==> src/rtl/led_matrix_column_scanner.sv <==
// Column scanner for the 5x7 LED matrix.
// Takes a Y-symmetric image as three 7-bit column vectors and drives the
// five physical columns one at a time. Each slot begins with a few dark
// cycles so the previous column does not ghost into the next one. The image
// is latched once per frame, so a frame always shows a single image.
//
// Handshake: there is no valid/ready pair. The col_* inputs are sampled only
// on the cycle a frame snapshot is taken, which is the cycle before
// frame_start is high. Every output is a register that is valid on every
// cycle after reset.
module led_matrix_column_scanner #(
   parameter int TICKS_PER_COLUMN = 5000,
   parameter int BLANK_TICKS      = 2
) (
   input  logic       clk,
   input  logic       rst_n,
   input  logic       enable,
   input  logic [6:0] col_2,
   input  logic [6:0] col_1,
   input  logic [6:0] col_0,
   output logic [4:0] column_n,
   output logic [6:0] row_n,
   output logic [2:0] active_column,
   output logic       frame_start
);

   localparam int TW = $clog2(TICKS_PER_COLUMN);
   localparam logic [TW-1:0] TICK_LAST  = TW'(TICKS_PER_COLUMN - 1);
   localparam logic [TW-1:0] BLANK_LAST = (BLANK_TICKS > 0) ? TW'(BLANK_TICKS - 1) : '0;
   localparam logic [2:0]    LAST_COL   = 3'd4;

   typedef enum logic [1:0] {
      S_IDLE  = 2'd0,
      S_BLANK = 2'd1,
      S_DRIVE = 2'd2
   } state_t;

   state_t          r_state;
   logic [TW-1:0]   r_tick;
   logic [2:0]      r_col;
   logic [20:0]     r_snap;      // {col_2, col_1, col_0}
   logic            r_fs;
   logic [4:0]      r_column_n;
   logic [6:0]      r_row_n;

   state_t          w_state_nx;
   state_t          w_slot_start;
   logic [TW-1:0]   w_tick_nx;
   logic [2:0]      w_col_nx;
   logic [20:0]     w_snap_nx;
   logic            w_fs_nx;
   logic [6:0]      w_sel;
   logic [4:0]      w_column_n_nx;
   logic [6:0]      w_row_n_nx;

   // Next-state logic. The outputs are computed from the next state, so they
   // are registered and line up with the state they describe.
   always_comb begin
      w_slot_start  = (BLANK_TICKS == 0) ? S_DRIVE : S_BLANK;
      w_state_nx    = r_state;
      w_tick_nx     = r_tick;
      w_col_nx      = r_col;
      w_snap_nx     = r_snap;
      w_fs_nx       = 1'b0;
      w_sel         = 7'd0;
      w_column_n_nx = 5'b11111;
      w_row_n_nx    = 7'b1111111;

      if (!enable) begin
         // Disable has priority over a wrap that happens on the same edge,
         // so no frame_start pulse is produced.
         w_state_nx = S_IDLE;
         w_tick_nx  = '0;
         w_col_nx   = 3'd0;
      end else begin
         case (r_state)
            S_IDLE: begin
               w_snap_nx  = {col_2, col_1, col_0};
               w_col_nx   = 3'd0;
               w_tick_nx  = '0;
               w_fs_nx    = 1'b1;
               w_state_nx = w_slot_start;
            end
            S_BLANK: begin
               w_tick_nx = r_tick + 1'b1;
               if (r_tick == BLANK_LAST) begin
                  w_state_nx = S_DRIVE;
               end
            end
            S_DRIVE: begin
               if (r_tick == TICK_LAST) begin
                  w_tick_nx  = '0;
                  w_state_nx = w_slot_start;
                  if (r_col == LAST_COL) begin
                     // End of frame: start over at column 0 with a new image.
                     w_col_nx  = 3'd0;
                     w_snap_nx = {col_2, col_1, col_0};
                     w_fs_nx   = 1'b1;
                  end else begin
                     w_col_nx = r_col + 3'd1;
                  end
               end else begin
                  w_tick_nx = r_tick + 1'b1;
               end
            end
            default: begin
               w_state_nx = S_IDLE;
               w_tick_nx  = '0;
               w_col_nx   = 3'd0;
            end
         endcase
      end

      // The image is Y-symmetric: outer columns share col_2, the next pair
      // shares col_1, and the centre column uses col_0.
      case (w_col_nx)
         3'd0, 3'd4: w_sel = w_snap_nx[20:14];
         3'd1, 3'd3: w_sel = w_snap_nx[13:7];
         default:    w_sel = w_snap_nx[6:0];
      endcase

      if (w_state_nx == S_DRIVE) begin
         w_column_n_nx = ~(5'b00001 << w_col_nx);
         w_row_n_nx    = ~w_sel;
      end
   end

   // State and output registers. Reset has priority over every other event.
   always_ff @(posedge clk) begin
      if (!rst_n) begin
         r_state    <= S_IDLE;
         r_tick     <= '0;
         r_col      <= 3'd0;
         r_snap     <= '0;
         r_fs       <= 1'b0;
         r_column_n <= 5'b11111;
         r_row_n    <= 7'b1111111;
      end else begin
         r_state    <= w_state_nx;
         r_tick     <= w_tick_nx;
         r_col      <= w_col_nx;
         r_snap     <= w_snap_nx;
         r_fs       <= w_fs_nx;
         r_column_n <= w_column_n_nx;
         r_row_n    <= w_row_n_nx;
      end
   end

   assign column_n      = r_column_n;
   assign row_n         = r_row_n;
   assign active_column = r_col;
   assign frame_start   = r_fs;

endmodule

==> config.mk <==
export PLATFORM = asap7
export DESIGN_NAME = led_matrix_column_scanner
export DESIGN_NICKNAME = d
export VERILOG_FILES = /design/src/rtl/led_matrix_column_scanner.sv
export SDC_FILE = /design/constraint.sdc
export NUM_CORES = 1
export LEC_CHECK = 0
export BUFFER_PORTS_ARGS = -buffer_cell BUFx2_ASAP7_75t_R
export CAP_MARGIN = 30
export CORE_MARGIN = 0.75
export CORE_UTILIZATION = 50
export CORNER = WC
export DETAILED_ROUTE_END_ITERATION = 7
export PLACE_DENSITY = 0.73
export SLEW_MARGIN = 20
export SYNTH_ARGS = -nofsm -noshare
export SYNTH_HDL_FRONTEND = slang
export SYNTH_SLANG_ARGS = --single-unit
==> constraint.sdc <==
# times in ps, capacitances in fF
create_clock -name clk -period 1410 [get_ports clk]
set_input_delay 70.5 -clock clk [delete_from_list [all_inputs] [get_ports clk]]
set_output_delay 70.5 -clock clk [all_outputs]
set_load 2 [all_outputs]
==> impl_metrics.py, run 1 <==
metrics = {
    "timing": {
        "setup_viol": 0,
        "finalMaxSlewViolations": 0,
        "clock-skew-final_ps": 8.57,
        "period_share_pct": 44.1,
        "max_freq_mhz": 1610,
        "rsz0062_at_grt": "false",
        "worstMarginPinSlew_ps": 209,
        "final-hold-violation-count": 0,
        "min_period_ps": 622,
        "slew_headroom_pct": 34.5,
        "tns_ps": 0,
    },
    "pwr": {
        "p_leak_nw": 450,
        "p_int_w": 0.0000438,
        "ir_drop_uv": 438,
        "seqPwrFrac_pct": 62.8,
        "p_comb_share_pct": 10.1,
        "p_sw_w": 0.0000130,
        "p_per_area_mw_per_mm2": 1510,
        "p_sw_share_pct": 22.7,
        "power.share.clock_pct": 27.0,
    },
    "cells_and_area": {
        "nNetsFinal": 301,
        "final_layout_size_suffix_gt1_share_pct": 39.4,
        "postLayoutCoreUtil_pct": 56.6,
        "final_cells": 337,
        "area_delta_synth_final_pct": 10.1,
        "diodes": 0,
    },
    "cts": {
        "root_buffer": "BUFx2",
        "postCtsHoldBufs": 0,
        "ctsHtreeMaxLevel": 2,
        "clk_pin_slew_ps": 64,
        "cts_made_buffers": 5,
        "insertion_delay_ps": 83,
        "cts-resized-gates": 0,
        "cts_tree": "done",
        "clockBufferDepth": 2,
        "cts_sinks": 52,
        "post-cts-setup-buffers": 0,
    },
    "global_route": {
        "grt_max_degree": 28,
        "grt_remaining_overflow": 0,
        "grt_pass1_vias": 2029,
        "grt_pass1_wl_um": 882,
        "grtUsageTotal_pct": 6.99,
    },
    "drt": {
        "route.m4.wl_um": 41,
        "wl_um": 529,
        "vias_per_cell": 6.42,
        "drc_errors": 0,
        "wl_per_cell_um": 1.57,
        "ant_nets": 0,
        "num_vias": 2163,
        "drt_iter0_markers": 14,
        "drt-m2-wl_um": 229,
        "dr.pass1.iters": 2,
        "m3WireLength_um": 245,
        "top_layer": "M5",
    },
    "worst_setup_path": {
        "arrival_ps": 682,
        "slowest_stage": "DFFHQNx1",
        "cp_top_family": "compound AO/OA/AOI/OAI gates",
        "worst_path_most_repeated_cell": "AOI211x1",
        "end_kind": "flop",
        "worstSetupPathType": "reg2reg",
        "critPathMaxFanout": 14,
        "r2r_cells": 7,
        "regToRegStartpoint": "r_tick[0]",
        "max_stage_delay_ps": 118,
        "start_kind": "flop",
        "crit_required_ps": 1470,
        "path_cells": "OR3x2, NOR2x1, AOI211x1, OA21x2, AND3x1, OA211x2, AOI211x1",
        "crit_buf_inv": 0,
        "r2r_end": "row_n[5]",
        "reg2reg_setup_slack_ps": 788,
    },
    "place": {
        "placed_cells": 330,
        "io_buffers": 39,
        "routabilityCongestion": 0.522,
        "hpwl_um": 387,
    },
    "die": {
        "die_h_um": 9.80,
        "dieArea_um2": 95.9,
        "core_um2": 66.9,
        "io_pins": 40,
        "die_width_um": 9.80,
        "start_util_pct": 51.4,
        "row_count": 30,
    },
    "synthesis": {
        "synthesis.nets": 274,
        "syn-cell-area_um2": 34.4,
        "ys_ff_latch": 52,
        "synth_area_leaders": "DFFHQNx1 (44%), OA211x2 (7.5%), NAND2x1 (7.1%), AND2x2 (5.8%), AOI221x1 (4.2%)",
        "synth_area_per_cell_um2": 0.138,
        "netlist.area_leader.share_pct": 44.1,
        "synth.distinct_cells": 33,
        "yosysWarnings": 1,
        "syn_inst": 250,
        "seq_area_frac_synth_pct": 44.1,
        "synth_area_leader_cell": "DFFHQNx1",
    },
    "min_path": {
        "min-delay-start": "enable",
        "hp-class": "in2reg",
        "whs_path_depth": 2,
        "whs_endpoint": "frame_start",
    },
    "outcome": {
        "status": "finished clean",
    },
    "job": {
        "cap_violations": 0,
    },
}
[per-layer routing]
layer / vias to the layer above / track usage, %
M1: 902 / -
M2: 1137 / 16.6
M3: 103 / 13.2
M4: 21 / 2.14
M5: 0 / 2.15
M6: 0 / 0
M7: - / 0
[synthesized netlist by cell type, drive strengths merged]
library cell	instances
AO21	16
OA21	2
BUF	20
XNOR2	2
INV	19
OA22	1
AND5	1
AO221	2
NOR2	14
XOR2	3
OR4	2
AND2	23
AND3	13
AOI221	7
OR3	5
DFFHQN	52
AND4	3
NAND2	28
OAI21	2
OA211	22
OAI22	1
AOI211	3
AOI21	1
OR5	2
OR2	6
[registers in the layout (all words and copies together), names as in the netlist]
name           count
active_column      3
column_n           5
frame_start        1
r_snap            21
r_state            2
r_tick            13
row_n              7
[stage by stage]
| step | area (µm²) | power (W) | setup slack [ps] | hold WS (ps) |
|---|---|---|---|---|
| floorplan | 34.4 | 0.0000424 | 889 | 73.8 |
| global route | 37.9 | 0.0000588 | 761 | 9.85 |
| global placement | 37.2 | 0.0000431 | 812 | 102 |
| detailed placement | 37.2 | 0.0000431 | 803 | 103 |
| finish | 37.9 | 0.0000572 | 788 | 16.1 |
| CTS | 37.9 | 0.0000575 | 788 | 14.6 |
[cell type report]
cell class                 instances  area, µm²
fill                             342       29.0
sequential                        52       15.2
tap                               60       1.75
timing repair buffer              40       2.92
inverter                          19      0.831
multi-input combinational        159       16.6
clock buffer                       7      0.642
[worst max-delay path by stage]
stage / startpoint / end / slack (ps) / cells after the start
finish: r_tick[0] / row_n[5] / 788 / 7
global route: r_tick[0] / row_n[5] / 761 / 7
CTS: r_tick[0] / row_n[5] / 788 / 7
detailed placement: r_tick[0] / row_n[5] / 803 / 7
global placement: r_tick[0] / row_n[5] / 812 / 7
floorplan: r_tick[0] / row_n[1] / 889 / 8
[cell families after synthesis]
logic type	share of synthesized area, %
compound gates	20.6
xor+xnor	2.33
buf+inv	7.75
flops	44.1
simple gates	25.3
[placed cells by master (no fill, tap or decap), drive strengths merged, types with 5 or more instances in the layout]
cell type / Yosys / routed
INV: 19 / 19
NAND2: 28 / 28
AOI221: 7 / 7
AND3: 13 / 13
AND2: 23 / 23
DFFHQN: 52 / 52
OA211: 22 / 22
NOR2: 14 / 14
BUF: 20 / 47
AO21: 16 / 16
OR2: 6 / 6
OR3: 5 / 5
[power groups by stage]
| stage | Sequential (W) | Combinational [W] | Clock [W] |
|---|---|---|---|
| after floorplan | 0.0000373 | 0.00000509 | 0 |
| after global placement | 0.0000374 | 0.00000577 | 0 |
| after detailed placement | 0.0000374 | 0.00000576 | 0 |
| after CTS | 0.0000360 | 0.00000581 | 0.0000158 |
| after global routing | 0.0000360 | 0.00000611 | 0.0000166 |
| final | 0.0000360 | 0.00000579 | 0.0000155 |
Note: power is estimated with default switching activity, not from simulation.
==> run 2: changes to the inputs <==
Settings changed: ABC_AREA set to 1, PLACE_DENSITY 0.73 to 0.74.
Clock period 1410 ps to 560 ps, I/O delays scaled along.
==> impl_metrics.py, run 2 <==
metrics = {
    "outcome": {
        "status": "finished clean",
    },
    "place": {
        "placed_cells": 455,
        "routabilityCongestion": 0.551,
        "hpwl_um": 551,
        "io_buffers": 39,
        "post-place-ws_ps": 39.5,
    },
    "synthesis": {
        "synth_common_cells": "INVx1 (56), DFFHQNx1 (52), NAND2x1 (45)",
        "synth_compound_area_share_pct": 15.1,
        "yosysMostFrequentCell": "INVx1",
        "synthesis.nets": 376,
        "synth_comb_area_leader": "simple AND/OR/NAND/NOR gates",
        "synth_area_per_cell_um2": 0.124,
        "synth_area_leader_cell": "DFFHQNx1",
        "ys_ff_latch": 52,
        "synth_flop_cell": "DFFHQNx1",
        "seq_area_frac_synth_pct": 34.8,
        "netlist.area_leader.share_pct": 34.8,
        "syn_inst": 352,
        "synth-simple-area-share_pct": 41.2,
        "synth_area_leaders": "DFFHQNx1 (35%), NAND3x1 (11%), NAND2x1 (9.0%), NOR2x1 (8.0%), OAI21x1 (7.2%)",
        "synth-async-reset-ratio_pct": 0,
        "synth.distinct_cells": 25,
        "yosysWarnings": 1,
        "synth_fa_ha_area_share_pct": 0,
        "syn-cell-area_um2": 43.5,
        "synth_xor_area_share_pct": 0.737,
    },
    "timing": {
        "fin_hold_ws_ps": 8.73,
        "final-hold-violation-count": 0,
        "worst_slack_ps": 23.2,
        "min_period_ps": 537,
        "rsz0062_at_grt": "false",
        "tns_ps": 0,
        "worstMarginPinSlew_ps": 182,
        "slew_headroom_pct": 43.0,
        "clock-skew-final_ps": 10.6,
        "max_freq_mhz": 1860,
        "setup_viol": 0,
        "finalMaxSlewViolations": 0,
        "period_share_pct": 95.9,
    },
    "pwr": {
        "p_sw_w": 0.0000379,
        "power.share.clock_pct": 25.0,
        "p_comb_share_pct": 14.9,
        "p_int_w": 0.000111,
        "p_leak_nw": 562,
        "p_sw_share_pct": 25.4,
        "ir_drop_uv": 1300,
        "p_per_area_mw_per_mm2": 2980,
        "seqPwrFrac_pct": 60.2,
    },
    "cells_and_area": {
        "postLayoutCoreUtil_pct": 58.6,
        "layout_common_cells": "BUFx2 (71), INVx1 (56), DFFHQNx1 (52), NAND2x1 (45), NOR2x1 (40)",
        "final_layout_size_suffix_gt1_share_pct": 28.0,
        "regMostFlops": "r_snap",
        "nNetsFinal": 438,
        "layout_commonest_cell": "BUFx2",
        "area_delta_synth_final_pct": 14.8,
        "largest_register_ff_count": 21,
        "diodes": 0,
        "final_cells": 482,
    },
    "worst_setup_path": {
        "path_cells": "NAND2x1, NOR2x1, OA21x2, INVx2, OAI21x1, NAND2x1, NAND3x1, NAND2x1, OAI21x1",
        "worst_path_most_repeated_cell": "NAND2x1",
        "cp_top_family": "compound AO/OA/AOI/OAI gates",
        "end_kind": "flop",
        "max_stage_delay_ps": 119,
        "slowest_stage": "DFFHQNx1",
        "start_kind": "flop",
        "crit_buf_inv": 1,
        "crit_required_ps": 623,
        "worstSetupPathType": "reg2reg",
        "arrival_ps": 600,
        "critPathMaxFanout": 16,
    },
    "cts": {
        "cts-resized-gates": 0,
        "root_buffer": "BUFx2",
        "insertion_delay_ps": 85,
        "cts_sinks": 52,
        "ctsHtreeMaxLevel": 2,
        "cts_tree": "done",
        "postCtsHoldBufs": 10,
        "post-cts-setup-buffers": 0,
        "clk_pin_slew_ps": 69,
        "clockBufferDepth": 2,
        "cts_made_buffers": 5,
    },
    "drt": {
        "wl_um": 709,
        "drt_iter0_markers": 60,
        "drc_errors": 0,
        "m3WireLength_um": 364,
        "drt-m2-wl_um": 287,
        "dr.pass1.iters": 3,
        "route.m4.wl_um": 46,
        "vias_per_cell": 5.91,
        "num_vias": 2850,
        "wl_per_cell_um": 1.47,
        "ant_nets": 0,
    },
    "die": {
        "start_util_pct": 51.1,
        "row_count": 34,
        "die_width_um": 10.8,
        "dieArea_um2": 117,
        "io_pins": 40,
        "core_um2": 85.3,
        "die_h_um": 10.8,
    },
    "min_path": {
        "hp-class": "in2reg",
    },
    "global_route": {
        "grtUsageTotal_pct": 7.62,
        "grt_pass1_wl_mm": 1.20,
        "grt_pass1_vias": 2715,
        "grt_max_degree": 17,
        "grt_remaining_overflow": 0,
    },
    "job": {
        "cap_violations": 0,
    },
}
==> run 2: changes by cell type after synthesis, moves of 6 or more <==
cell,previous run,this run
NAND3x1,0,31
AOI21x1,1,15
AOI221x1,7,0
NAND2x2,0,6
NOR2x1,14,40
BUFx2,14,5
OAI21x1,2,27
NAND2x1,28,45
INVx1,19,56
OA211x2,22,0
==> run 2: worst register-to-register path: stages, from the launching register on <==
cell and delay (ps):
DFFHQNx1 119, NAND2x1 35, NOR2x1 20, OA21x2 99, INVx2 102, OAI21x1 41, NAND2x1 26, NAND3x1 32
NAND2x1 23, OAI21x1 19
==> run 2: kinds of logic (layout without fill, tap and decap cells) <==
group,count (synthesis),count (layout)
AOI/OAI and AO/OA,60,60
buffers and inverters,69,131
and+or+nand+nor,169,169
xor gates and xnor gates,2,2
DFF,52,52
==> run 2: worst paths after layout <==
check	start	to	slack, ps	cells after the start
setup / recovery	active_column[1]	row_n[3]	23	9
hold / removal	col_2[1]	r_snap[15]	9	4
setup reg to reg	active_column[1]	row_n[3]	23	9
hold reg to reg	r_snap[5]	r_snap[5]	96	2
==> run 2: per-layer routing <==
layer | global-route usage, % | vias up | part of all wire (%)
M4 | 2.11 | 24 | 6.5
M6 | 0 | 0 | 0
M3 | 16.0 | 114 | 51
M5 | 1.46 | 0 | 1.4
M1 | - | 1223 | -
M7 | 0 | - | 0
M2 | 17.2 | 1489 | 40
==> run 2: through the flow <==
step	cell area, µm²	total power (W)
3_3_place_gp	47.9	0.000113
3_5_place_dp	47.9	0.000114
5_1_grt	50.0	0.000154
6_report	50.0	0.000149
2_1_floorplan	43.5	0.000110
4_1_cts	49.3	0.000149
==> run 2: power by group through the flow <==
stage	clock network (W)	registers, W	logic [W]
after CTS	0.0000380	0.0000898	0.0000212
after global routing	0.0000408	0.0000900	0.0000233
final	0.0000372	0.0000898	0.0000222
after global placement	0	0.0000933	0.0000200
after floorplan	0	0.0000933	0.0000164
after detailed placement	0	0.0000934	0.0000202
==> run 2: layout make-up <==
| class | instances | area, µm² |
|---|---|---|
| Fill cell | 447 | 35.3 |
| Multi-Input combinational cell | 231 | 24.8 |
| Sequential cell | 52 | 15.2 |
| Timing Repair Buffer | 66 | 4.81 |
| Inverter | 58 | 2.58 |
| Tap cell | 68 | 1.98 |
| Clock buffer | 7 | 0.598 |
==> run 3: changes to the inputs <==
Settings changed: BUFFER_PORTS_ARGS -buffer_cell BUFx2_ASAP7_75t_R to not set, DONT_BUFFER_PORTS set to 1, PLACE_DENSITY 0.74 to 0.7, SETUP_SLACK_MARGIN set to 30.0.
==> impl_metrics.py, run 3 (synthesis results as in run 2) <==
metrics = {
    "outcome": {
        "status": "finished clean",
    },
    "pwr": {
        "p_comb_share_pct": 15.2,
        "seqPwrFrac_pct": 59.0,
        "ir_drop_uv": 1070,
        "p_int_w": 0.000111,
        "p_leak_nw": 571,
        "p_sw_share_pct": 26.9,
        "p_per_area_mw_per_mm2": 3050,
        "power.share.clock_pct": 25.8,
        "p_sw_w": 0.0000410,
    },
    "die": {
        "die_h_um": 10.8,
        "die_width_um": 10.8,
        "row_count": 34,
        "io_pins": 40,
        "dieArea_um2": 117,
        "core_um2": 85.3,
        "start_util_pct": 51.1,
    },
    "timing": {
        "finalMaxSlewViolations": 0,
        "max_freq_mhz": 1960,
        "slew_headroom_pct": 38.4,
        "worst_slack_ps": 50.6,
        "rsz0062_at_grt": "false",
        "fin_hold_ws_ps": 3.37,
        "period_share_pct": 91.0,
        "tns_ps": 0,
        "worstMarginPinSlew_ps": 197,
        "clock-skew-final_ps": 10.1,
        "setup_viol": 0,
        "final-hold-violation-count": 0,
        "min_period_ps": 509,
    },
    "cells_and_area": {
        "stdcell_area_um2": 50.0,
        "multi_input_comb_area_um2": 24.8,
        "largest_register_ff_count": 21,
        "regArea_um2": 15.2,
        "layout_commonest_cell": "BUFx2",
        "regMostFlops": "r_snap",
        "nNetsFinal": 435,
        "final_layout_size_suffix_gt1_share_pct": 27.9,
        "fillers": 443,
        "diodes": 0,
        "layout_common_cells": "BUFx2 (65), INVx1 (55), DFFHQNx1 (52), NAND2x1 (45), NOR2x1 (40)",
        "postLayoutCoreUtil_pct": 58.6,
        "area_delta_synth_final_pct": 14.7,
    },
    "cts": {
        "clk_pin_slew_ps": 73,
        "insertion_delay_ps": 87,
        "clockBufferDepth": 2,
        "cts_tree": "done",
        "cts_sinks": 52,
        "ctsHtreeMaxLevel": 2,
        "cts_made_buffers": 5,
        "root_buffer": "BUFx2",
    },
    "drt": {
        "wl_per_cell_um": 1.52,
        "drt-m2-wl_um": 279,
        "m3WireLength_um": 389,
        "drc_errors": 0,
        "route.m4.wl_um": 41,
        "ant_nets": 0,
        "vias_per_cell": 5.98,
        "wl_um": 728,
        "num_vias": 2870,
        "dr.pass1.iters": 3,
        "drt_iter0_markers": 30,
    },
    "place": {
        "post-place-ws_ps": 55.1,
        "routabilityCongestion": 0.537,
        "placedInstanceArea_um2": 45.0,
        "io_buffers": 0,
        "hpwl_um": 551,
    },
    "worst_setup_path": {
        "crit_required_ps": 627,
        "arrival_ps": 576,
        "cp_top_family": "simple AND/OR/NAND/NOR gates",
        "path_cells": "NAND2x1, NOR2x1, OA21x2, BUFx2, NAND3x1, BUFx2, NAND2x1, NAND3x1, NAND2x1, OAI21x1",
        "r2r_cells": 10,
        "r2r_end": "row_n[2]",
        "slowest_stage": "DFFHQNx1",
        "max_stage_delay_ps": 119,
        "worst_path_most_repeated_cell": "NAND2x1",
        "reg2reg_setup_slack_ps": 51,
        "worstSetupPathType": "reg2reg",
        "crit_buf_inv": 2,
        "regToRegStartpoint": "active_column[0]",
        "start_kind": "flop",
        "critPathMaxFanout": 13,
        "end_kind": "flop",
        "crit_path_start": "active_column[0]",
    },
    "min_path": {
        "whs_endpoint": "active_column[1]",
        "whs_path_depth": 4,
        "hp-class": "in2reg",
        "min-delay-start": "enable",
    },
    "global_route": {
        "grtUsageTotal_pct": 7.73,
        "grt_pass1_wl_mm": 1.22,
        "grt_max_degree": 17,
        "grt_remaining_overflow": 0,
        "grt_pass1_vias": 2731,
    },
    "job": {
        "cap_violations": 0,
    },
}
[run 3: worst max-delay path by stage]
stage	end	slack (ps)	depth (start not counted)
detailed placement	row_n[5]	55	9
finish	row_n[2]	51	10
global route	row_n[2]	32	10
floorplan	row_n[4]	105	10
global placement	r_tick[9]	60	9
CTS	row_n[5]	43	9
[run 3: power groups by stage]
stage	clock, W	combinational [W]	sequential (W)
after floorplan	0	0.0000164	0.0000933
after detailed placement	0	0.0000170	0.0000934
after CTS	0.0000397	0.0000226	0.0000899
final	0.0000393	0.0000232	0.0000898
after global routing	0.0000426	0.0000244	0.0000901
after global placement	0	0.0000168	0.0000934
[run 3: what timing repair did]
action / 4_1_cts / 5_1_grt
endpoints found under the setup margin: 0 / 8
setup buffers: 0 / 4
hold buffers: 51 / 2
endpoints found under the hold margin: 31 / 2
resized for setup: 0 / 2
[run 3: per-layer routing]
layer | global-route usage (%) | share of wire (%)
M3 | 16.8 | 53
M2 | 16.5 | 38
M5 | 1.67 | 2.5
M4 | 2.28 | 5.6
M7 | 0 | 0
M6 | 0 | 0
[run 3: layout make-up]
type                            instances  area share [%]
Multi-Input combinational cell        231            49.7
Sequential cell                        52            30.4
Timing Repair Buffer                   63            9.40
Inverter                               58            5.22
Tap cell                               68            3.97
Clock buffer                            6           0.963
Clock inverter                          2           0.350
[run 3: metrics by stage]
step / instances / power, W
6_report: 480 / 0.000152
5_1_grt: 480 / 0.000157
4_1_cts: 474 / 0.000152
3_5_place_dp: 415 / 0.000110
3_3_place_gp: 415 / 0.000110
2_1_floorplan: 352 / 0.000110
[run 3: worst reg2reg max path, stage by stage (launching register included)]
cell      delay [ps]
DFFHQNx1         119
NAND2x1           46
NOR2x1            22
OA21x2            82
BUFx2             68
NAND3x1           32
BUFx2             34
NAND2x1           18
NAND3x1           32
NAND2x1           20
OAI21x1           19
